`src/rtl/snake_score_if.sv`:
```
// -----------------------------------------------------------------------------
// snake_score_if
// Signal bundle between the game core (SNAKE_GAME), the score counter and the
// display (WATCH).
//   master : the score counter side. It receives the game-core controls and
//            drives the score/high-score outputs.
//   slave  : the game-core/display side. It drives the controls and receives
//            the score.
// Signals:
//   CLR        run enable, 1 = game running
//   eat        food-eaten level/pulse
//   game_over  end-of-game indication
//   HI_CLR     synchronous clear of the stored high score
//   score_h/l  BCD score digits (tens/units)
//   inc        one-cycle strobe, score changed
//   sat        score saturated at 99
//   stop       game is in its OVER state
//   hi_h/l     BCD high-score digits
//   new_record last finished game beat the stored high score
// -----------------------------------------------------------------------------
interface snake_score_if;
    logic       CLR;
    logic       eat;
    logic       game_over;
    logic       HI_CLR;
    logic [3:0] score_h;
    logic [3:0] score_l;
    logic       inc;
    logic       sat;
    logic       stop;
    logic [3:0] hi_h;
    logic [3:0] hi_l;
    logic       new_record;

    modport master (
        input  CLR, eat, game_over, HI_CLR,
        output score_h, score_l, inc, sat, stop, hi_h, hi_l, new_record
    );

    modport slave (
        output CLR, eat, game_over, HI_CLR,
        input  score_h, score_l, inc, sat, stop, hi_h, hi_l, new_record
    );
endinterface

```
`src/rtl/snake_score_counter.sv`:
```
// -----------------------------------------------------------------------------
// snake_score_counter
// Turns food-eaten events from the game core into a saturating two-digit BCD
// score for the WATCH display. Counting only happens while the game runs
// (CLR=1, state RUN); the score freezes once the game ends (OVER) and only
// RESET starts a new game.
//
// Parameters:
//   POINTS   BCD points added per eat event, 1..9
//   EAT_EDGE 1 = count rising edges of eat, 0 = count every cycle eat is high
//
// Ports:
//   CLK1_50  system clock (50 MHz), all registers on its rising edge
//   RESET    synchronous active-high reset, priority over every other input
//   bus      snake_score_if.master: CLR, eat, game_over, HI_CLR in;
//            score_h, score_l, inc, sat, stop, hi_h, hi_l, new_record out
//
// Optional feature: define SNAKE_SCORE_HISCORE_EN to keep a high score that is
// updated on the edge entering OVER. Without it hi_h/hi_l/new_record are
// constant zero and HI_CLR is ignored.
// -----------------------------------------------------------------------------
module snake_score_counter #(
    parameter int unsigned POINTS   = 1,
    parameter bit          EAT_EDGE = 1'b1
) (
    input  logic           CLK1_50,
    input  logic           RESET,
    snake_score_if.master  bus
);

    localparam logic [1:0] ST_IDLE = 2'd0;
    localparam logic [1:0] ST_RUN  = 2'd1;
    localparam logic [1:0] ST_OVER = 2'd2;

    logic [1:0] state_reg;
    logic [1:0] state_next;
    logic [3:0] score_h_reg;
    logic [3:0] score_h_next;
    logic [3:0] score_l_reg;
    logic [3:0] score_l_next;
    logic       inc_reg;
    logic       inc_next;
    logic       sat_reg;
    logic       sat_next;
    logic       eat_d_reg;

    logic       eat_hit;
    logic       eat_event;
    logic       ending;
    logic [4:0] units_sum;
    logic [3:0] units_wrap;
    logic       carry;
    logic [3:0] tens_sum;

    // Edge mode ignores an eat that was already high on the previous edge,
    // including one held high through RESET (eat_d is loaded during reset).
    assign eat_hit   = EAT_EDGE ? (bus.eat & ~eat_d_reg) : bus.eat;
    assign eat_event = (state_reg == ST_RUN) && eat_hit;
    assign ending    = (state_reg == ST_RUN) && (bus.game_over || !bus.CLR);

    // BCD add of one digit plus carry into the tens digit. The wrapped units
    // value is only used when the sum exceeds 9, so 4-bit modular arithmetic
    // gives the exact digit (0..8).
    assign units_sum  = {1'b0, score_l_reg} + 5'(POINTS);
    assign carry      = (units_sum > 5'd9);
    assign units_wrap = score_l_reg + 4'(POINTS) - 4'd10;
    assign tens_sum   = score_h_reg + {3'd0, carry};

    always_comb begin
        score_h_next = score_h_reg;
        score_l_next = score_l_reg;
        sat_next     = sat_reg;
        inc_next     = 1'b0;
        if (eat_event && !sat_reg) begin
            if (tens_sum > 4'd9) begin
                // Overflow past 99 pins the score; inc only if it moved.
                score_h_next = 4'd9;
                score_l_next = 4'd9;
                sat_next     = 1'b1;
                inc_next     = (score_h_reg != 4'd9) || (score_l_reg != 4'd9);
            end else begin
                score_h_next = tens_sum;
                score_l_next = carry ? units_wrap : units_sum[3:0];
                inc_next     = 1'b1;
            end
        end
    end

    always_comb begin
        state_next = state_reg;
        case (state_reg)
            ST_IDLE: if (bus.CLR) state_next = ST_RUN;
            ST_RUN:  if (ending)  state_next = ST_OVER;
            ST_OVER: state_next = ST_OVER;
            default: state_next = ST_IDLE;
        endcase
    end

    always_ff @(posedge CLK1_50) begin
        if (RESET) begin
            state_reg   <= ST_IDLE;
            score_h_reg <= 4'd0;
            score_l_reg <= 4'd0;
            inc_reg     <= 1'b0;
            sat_reg     <= 1'b0;
            eat_d_reg   <= bus.eat;
        end else begin
            state_reg   <= state_next;
            score_h_reg <= score_h_next;
            score_l_reg <= score_l_next;
            inc_reg     <= inc_next;
            sat_reg     <= sat_next;
            eat_d_reg   <= bus.eat;
        end
    end

    assign bus.score_h = score_h_reg;
    assign bus.score_l = score_l_reg;
    assign bus.inc     = inc_reg;
    assign bus.sat     = sat_reg;
    assign bus.stop    = (state_reg == ST_OVER);

`ifdef SNAKE_SCORE_HISCORE_EN
    // High score survives RESET; it powers up as 00 and only HI_CLR clears it.
    logic [3:0] hi_h_reg = 4'd0;
    logic [3:0] hi_l_reg = 4'd0;
    logic       new_record_reg;
    logic       beats_hi;

    // The final score of the game is the one written on the ending edge, so
    // an eat counted on that same edge takes part in the comparison. BCD
    // digits order the same way as the decimal value.
    assign beats_hi = {score_h_next, score_l_next} > {hi_h_reg, hi_l_reg};

    always_ff @(posedge CLK1_50) begin
        if (RESET) begin
            new_record_reg <= 1'b0;
        end else begin
            if (ending) begin
                new_record_reg <= beats_hi;
            end
            if (bus.HI_CLR) begin
                hi_h_reg <= 4'd0;
                hi_l_reg <= 4'd0;
            end else if (ending && beats_hi) begin
                hi_h_reg <= score_h_next;
                hi_l_reg <= score_l_next;
            end
        end
    end

    assign bus.hi_h       = hi_h_reg;
    assign bus.hi_l       = hi_l_reg;
    assign bus.new_record = new_record_reg;
`else
    logic unused_hi_clr;
    assign unused_hi_clr  = bus.HI_CLR;
    assign bus.hi_h       = 4'd0;
    assign bus.hi_l       = 4'd0;
    assign bus.new_record = 1'b0;
`endif

endmodule
```
`src/flat_wrapper.sv`:
```
// flat-port wrapper written by rule: the top's interface ports become plain ports
module snake_score_counter_flat 
#(
    parameter int unsigned POINTS   = 1,
    parameter bit          EAT_EDGE = 1'b1
)
  (CLK1_50, RESET, bus_CLR, bus_eat, bus_game_over, bus_HI_CLR, bus_score_h, bus_score_l, bus_inc, bus_sat, bus_stop, bus_hi_h, bus_hi_l, bus_new_record);
  snake_score_if bus_i ();
  input  logic CLK1_50;
  input  logic RESET;
  input wire logic [$bits(bus_i.CLR)-1:0] bus_CLR;
  input wire logic [$bits(bus_i.eat)-1:0] bus_eat;
  input wire logic [$bits(bus_i.game_over)-1:0] bus_game_over;
  input wire logic [$bits(bus_i.HI_CLR)-1:0] bus_HI_CLR;
  output wire logic [$bits(bus_i.score_h)-1:0] bus_score_h;
  output wire logic [$bits(bus_i.score_l)-1:0] bus_score_l;
  output wire logic [$bits(bus_i.inc)-1:0] bus_inc;
  output wire logic [$bits(bus_i.sat)-1:0] bus_sat;
  output wire logic [$bits(bus_i.stop)-1:0] bus_stop;
  output wire logic [$bits(bus_i.hi_h)-1:0] bus_hi_h;
  output wire logic [$bits(bus_i.hi_l)-1:0] bus_hi_l;
  output wire logic [$bits(bus_i.new_record)-1:0] bus_new_record;
  assign bus_i.CLR = bus_CLR;
  assign bus_i.eat = bus_eat;
  assign bus_i.game_over = bus_game_over;
  assign bus_i.HI_CLR = bus_HI_CLR;
  assign bus_score_h = bus_i.score_h;
  assign bus_score_l = bus_i.score_l;
  assign bus_inc = bus_i.inc;
  assign bus_sat = bus_i.sat;
  assign bus_stop = bus_i.stop;
  assign bus_hi_h = bus_i.hi_h;
  assign bus_hi_l = bus_i.hi_l;
  assign bus_new_record = bus_i.new_record;
  snake_score_counter #(.POINTS(POINTS), .EAT_EDGE(EAT_EDGE)) u_core (.CLK1_50(CLK1_50), .RESET(RESET), .bus(bus_i));
endmodule
```
`config.mk`:
```
export PLATFORM = ihp-sg13g2
export DESIGN_NAME = snake_score_counter_flat
export DESIGN_NICKNAME = d
export VERILOG_FILES = /design/src/rtl/snake_score_if.sv /design/src/rtl/snake_score_counter.sv /design/src/flat_wrapper.sv
export SDC_FILE = /design/constraint.sdc
export NUM_CORES = 1
export LEC_CHECK = 0
export ABC_AREA = 1
export ABC_CLOCK_PERIOD_IN_PS = 1200
export BUFFER_PORTS_ARGS = -buffer_cell sg13g2_buf_1
export CORE_AREA = 24 24 87 90
export DETAILED_ROUTE_END_ITERATION = 7
export DIE_AREA = 0 0 111 114
export PLACE_DENSITY = 0.59
export SYNTH_ARGS = -nofsm -noshare
export SYNTH_HDL_FRONTEND = slang
export SYNTH_SLANG_ARGS = --single-unit
export TNS_END_PERCENT = 50
```
`constraint.sdc`:
```
create_clock -name CLK1_50 -period 1.2 [get_ports CLK1_50]
set_input_delay 0.24 -clock CLK1_50 [delete_from_list [all_inputs] [get_ports CLK1_50]]
set_output_delay 0.24 -clock CLK1_50 [all_outputs]
set_load 0.01 [all_outputs]
```
==> results.md, run 1 <==
* Status: complete, no violations
* First-pass GRT wire length at between 4000 and 5000 um
* Core area at ~3800 um^2
* Crit. End Element: register
* Mux cell area share after synthesis at 0
* Largest family of logic cells by synthesized area: simple AND/OR/NAND/NOR gates
* Switching Fraction at 0.1566
* I/O pin cnt at 26
* Synth warn at 1
* Rel. slew slack at 0.9221
* Type of origin of the critical path: register
* Worst Setup Slack, final at 113.7 ps
* Post-DP HPWL at 2329 um
* Crit path launch: u_core.bus.score_l[3]
* Leakage at 136.1 nW
* Most frequent cells in the layout: buf_1, nand2_1, tiehi
* Deepest clock path buffer count at 2
* PD cells at 464.5 nW/um^2
* Sequential area share after synthesis at 0.4541
* Internal power at 649.5 uW
* Max-fanout violation count at 0
* Number of global-route vias before repair at 697
* Startpoint of the worst-slack reg-to-reg timing path: u_core.bus.score_l[3]
* Initial Util at 0.3688
* Setup tns final at 0 ps
* Die Width at 111 um
* 1st-pass router iterations at 4
* Commonest non-fill, non-tap cell in the layout: buf_1
* Final setup fails at 0
* Max-cap violation count at 0
* FF+latch area at about 640 um^2
* CTS Buf Count at 3
* Wirelength per Cell at 20.61 um
* Final Hold Vio Count at 0
* Pre-CTS setup slack at slightly above 100 ps
* Slew @ Worst Pin at just under 200 ps
* CTS Sinks at 13
* Worst reg2reg setup slack at 110 ps
* Seq cells post-synth at 13
* Unique masters post-synth at 24
* Final GP Congestion at around 0.50
* Via/cell ratio at 4.963
* Post-DP Area at 1622 um^2
* Clock root cell: buf_2
* Antenna violations before repair at 0
* Non-Filler Cell Area, Final at 1658 um^2
* 1st-iter DRT viols at 43
* Post-CTS Setup Repair Bufs at 0
* Share of cells above drive strength 1 at 0.1176
* Largest net degree at the start of global routing at 9
* Peak VDD IR at 3.791 mV
* Min-Delay Path Class: input pin to register
* Total gr overflow at 0
* Tap cells at 0
* Antenna cells at 0
* Post-synthesis compound-gate area fraction at 0.1100
* Crit path required time at approximately 1300 ps
* Arr. time, crit path at 1130 ps
* Syn Std Cell Area at ~1400 um^2
* Critical hold path startpoint: bus_eat
* Combinational share of power at 0.051
* Tcrit/Tclk final at 0.9052
* Die Area at 12650 um^2
* Clock power share at 0.184
* XOR/XNOR Fraction of Synth Area at 0.01035
* FMAX at 920.6 MHz
* Die height at 114 um
* Crit path kind: register to register
* Max Slew Vio Count at 0
* Antenna viol nets, final at 0
* Routed wire length at roughly 2800 um
* Final Critical Period at 1086 ps
* CTS clk-pin slew, worst paths at roughly 80 ps
* Layout filler cell count at 252
* Vias after detailed routing at a little under 700
* Sequential cell fraction of total power at 0.765
* Psw at roughly 120 uW
* Unrepaired setup endpoints after global routing: no
* Total track usage at 0.03221
* Area Overhead vs Synth at 18.24%
* Multi-input logic area at ~600 um^2
* Simple-gate share of the synthesized area at 0.3118
* Clk_skew at 2.789 ps
* Post-Synthesis Cells at 101
* Worst hold slack at roughly 150 ps
* Post-route DRC at 0
* PortBufs at 15
* Skew-Pair Late Insertion Delay at between 150 and 200 ps
* Nets@finish at between 100 and 150
* Htree depth at 1
* CP max FO at 8
* Post-synthesis area per instance at 13.89 um^2
* CTS tree: built
* Cell row count at 16
## repair_timing
action,CTS,global route
endpoints found under the setup margin,0,2
hold buffers,0,0
resized for setup,0,2
## power by group through the flow
stage / clock [mW] / sequential [mW] / combinational (mW)
after floorplan: 0 / 0.602 / 0.0286
after global placement: 0 / 0.602 / 0.0366
after detailed placement: 0 / 0.602 / 0.0370
after CTS: 0.151 / 0.588 / 0.0371
after global routing: 0.167 / 0.587 / 0.0461
final: 0.142 / 0.589 / 0.0393
## worst paths after layout
check | depth (start not counted) | to
min | 1 | u_core.eat_d_reg
max | 8 | u_core.bus.sat
max reg2reg | 8 | u_core.bus.sat
min reg2reg | 1 | u_core.state_reg[0]
## critical path, stage by stage (launching register included)
cell and delay, ps:
dfrbpq_2 260, inv_4 40, a21oi_2 90, nand3_1 170, nand2b_2 70, nand2_2 50, nand2_2 40, nand3_1 140
a21oi_1 100
## area by class of cell
cell class	instances	share of cell area
flip-flops and latches	13	0.3862
multi-input cells	66	0.3654
tie cells	22	0.09628
repair buffers	21	0.09300
inverters	10	0.03939
clock buffers	3	0.01641
clock inverters	1	0.003282
## metrics by stage
stage	instances	utilization	power, mW
floorplan	121	-	0.6310
global placement	132	0.4265	0.6385
detailed placement	132	0.4265	0.6390
CTS	136	0.4351	0.7760
global route	136	0.4361	0.8002
finish	136	0.4361	0.7703
## metal layers
metal   vias up  track usage  routed length (um)
Metal1      380            -                   -
Metal2      274      0.07983                1430
Metal3       21      0.05257                1276
Metal4        0            0                  96
Metal5        -            0                   0
## Yosys cell counts
cell,instances,area (um^2)
inv_1,8,43.55
a21oi_2,1,14.52
nand2b_2,1,14.52
nand2_1,14,101.6
nor2_1,9,65.32
nor2_2,1,10.89
nand3_1,6,54.43
buf_4,1,14.52
inv_4,2,21.77
xor2_1,1,14.52
nand2_2,4,43.55
tiehi,1,7.258
a21o_1,1,12.70
nor4_2,1,21.77
nor2b_1,2,18.14
tielo,1,7.258
dfrbpq_1,13,636.9
nor3_1,4,36.29
buf_1,9,65.32
nand2b_1,2,18.14
o21ai_1,2,18.14
a21oi_1,12,108.9
nand4_1,4,43.55
and2_1,1,9.072
## logic make-up (layout without fill, tap and decap cells)
logic type / count (synthesis) / in the layout
buf+inv: 20 / 35
compound gates: 16 / 16
flops: 13 / 13
other cells: 2 / 22
xor+xnor: 1 / 1
simple gates: 49 / 49
No activity file was read; power rests on OpenSTA's default activity.
==> run 2: changes to the inputs <==
--- a/config.mk
+++ b/config.mk
@@ -11,7 +11,6 @@
 export CORE_AREA = 24 24 87 90
 export DETAILED_ROUTE_END_ITERATION = 7
 export DIE_AREA = 0 0 111 114
-export PLACE_DENSITY = 0.59
 export SYNTH_ARGS = -nofsm -noshare
 export SYNTH_HDL_FRONTEND = slang
 export SYNTH_SLANG_ARGS = --single-unit
==> run 2 against run 1 <==
Net effect: flip-flop and latch count did not move; sequential share of layout area fell by 0.76 points; non-clock buffer count rose by 3; critical path type unchanged; combinational power rose by 4%; largest cell class unchanged; maximum frequency barely moved.
==> results.md, run 2 (synthesized netlist as in run 1, its figures left out) <==
* Final core occ at 0.4461
* CTS clk-pin slew, worst paths at 80 ps
* Clock root cell: buf_2
* Final setup fails at 0
* Clk_skew at 4.852 ps
* Antenna cells at 0
* CTS Sinks at 13
* Min-Delay Path Class: input pin to register
* CTS tree: built
* Wirelength per Cell at 21.22 um
* Skew-Pair Late Insertion Delay at between 150 and 200 ps
* PD cells at around 460 nW/um^2
* Most frequent CP cell: nand3_1
* Layout filler cell count at around 260
* Deepest clock path buffer count at 2
* 1st-pass router iterations at 4
* Area Overhead vs Synth at 20.96%
* Critical hold path startpoint: bus_eat
* Hold-critical path depth at 1
* Rel. slew slack at 0.9201
* Final Critical Period at 1085 ps
* Highest-delay cell along the critical path: dfrbpq_2
* 1st-iter DRT viols at a little under 90
* Slew @ Worst Pin at about 200 ps
* Total track usage at 0.03509
* Crit path launch: u_core.bus.score_l[3]
* Startpoint of the worst-slack reg-to-reg timing path: u_core.bus.score_l[3]
* Largest net degree at the start of global routing at 9
* Total power at around 780 uW
* Pre-CTS setup slack at between 50 and 60 ps
* Die Width at 111 um
* Cts hold-fix bufs at 0
* Antenna viol nets, final at 0
* Cell row count at 16
* Length of routed Metal4 wiring at approximately 81 um
* Final Hold Vio Count at 0
* Crit. End Element: register
* FMAX at 921.3 MHz
* CP max stage delay at 250 ps
* Commonest non-fill, non-tap cell in the layout: buf_1
* Setup tns final at 0 ps
* Via/cell ratio at 5.216
* Placed Cells at roughly 130
* Worst Setup Slack, final at 114.6 ps
* Share of cells above drive strength 1 at 0.1439
* Final GP Congestion at 0.5069
* Leakage at 133.8 nW
* Vias after detailed routing at 725
* Number of global-route vias before repair at 744
* First-pass GRT wire length at roughly 4700 um
* Max-fanout violation count at 0
* Crit path kind: register to register
* Tcrit/Tclk final at 0.9045
* Initial Util at 0.3688
* Max Slew Vio Count at 0
* Hold EP: u_core.eat_d_reg
* Max-cap violation count at 0
* Final Instance Count excl. Fillers at ~140
* Uppermost layer routed: Metal4
* Arr. time, crit path at 1140 ps
* Core area at 3803 um^2
* Worst R2R End: u_core.bus.score_l[3]
* Type of origin of the critical path: register
* Htree depth at 1
* Post-DP HPWL at 2366 um
* Total gr overflow at 0
* Status: complete, no violations
* Peak VDD IR at 4.104 mV
* Worst reg2reg setup slack at 110 ps
* CTS Buf Count at 3
* DR WL Metal3 at 1362 um
* Post-route DRC at 0
* Antenna violations before repair at 0
* Most frequent cells in the layout: buf_1, tiehi, a21oi_1, nand2_1, dfrbpq_1
* Crit path required time at 1260 ps
* Routed wire length at about 3000 um
* PortBufs at 15
* Die height at approximately 110 um
* Tap cells at 0
* I/O pin cnt at 26
* Cell chain of the critical path: buf_1, nand3_1, nor2b_1, nand3_1, nand2_2, nand3_1, a21oi_1
* WL Metal2 at 1505 um
* Nets@finish at 146
* Length in cells of the worst reg-to-reg path at 7
* CP max FO at 7
* Die Area at 12650 um^2
* Unrepaired setup endpoints after global routing: no
-- run 2: how the worst max path moves through the flow --
stage	to	slack [ps]
after detailed placement	u_core.bus.score_h[0]	50
final	u_core.bus.score_l[3]	110
after CTS	u_core.bus.score_l[3]	60
after floorplan	u_core.bus.score_h[0]	250
after global placement	u_core.bus.score_l[3]	80
after global routing	u_core.bus.sat	6
-- run 2: area by class of cell --
cell class	count	area, um^2	area share
Timing Repair Buffer	24	183.3	0.1080
Tie cell	22	159.7	0.09412
Multi-Input combinational cell	66	613.3	0.3615
Inverter	10	65.32	0.03850
Clock buffer	3	27.22	0.01604
Clock inverter	1	5.443	0.003209
Sequential cell	13	642.3	0.3786
-- run 2: worst max-delay path, delay by kind of cell, from the launching register on --
family / cells / cell delay [ps]
AO/OA/AOI/OAI: 1 / 90
buffers and inverters: 1 / 90
flip-flops: 1 / 250
AND/OR/NAND/NOR: 5 / 540
-- run 2: metal layers --
layer | vias up | track usage
Metal4 | 0 | 0
Metal3 | 13 | 0.05314
Metal5 | - | 0
Metal2 | 326 | 0.09256
Metal1 | 386 | -
-- run 2: repair_timing --
action	CTS	global route
resized for setup	0	6
setup endpoints to repair	0	7
setup buffers	0	6
-- run 2: power breakdown --
group	total [mW]	switching [mW]	internal (mW)
combinational	0.0410	0.0304	0.0106
clock	0.146	0.0926	0.0530
sequential	0.590	0.00274	0.587
-- run 2: stage by stage --
| stage | cell area [um^2] | hold WS (ps) |
|---|---|---|
| after global routing | 1696 | 140.3 |
| after detailed placement | 1600 | 286.0 |
| final | 1696 | 152.1 |
| after global placement | 1600 | 280.0 |
| after CTS | 1633 | 143.2 |
| after floorplan | 1548 | 260.2 |
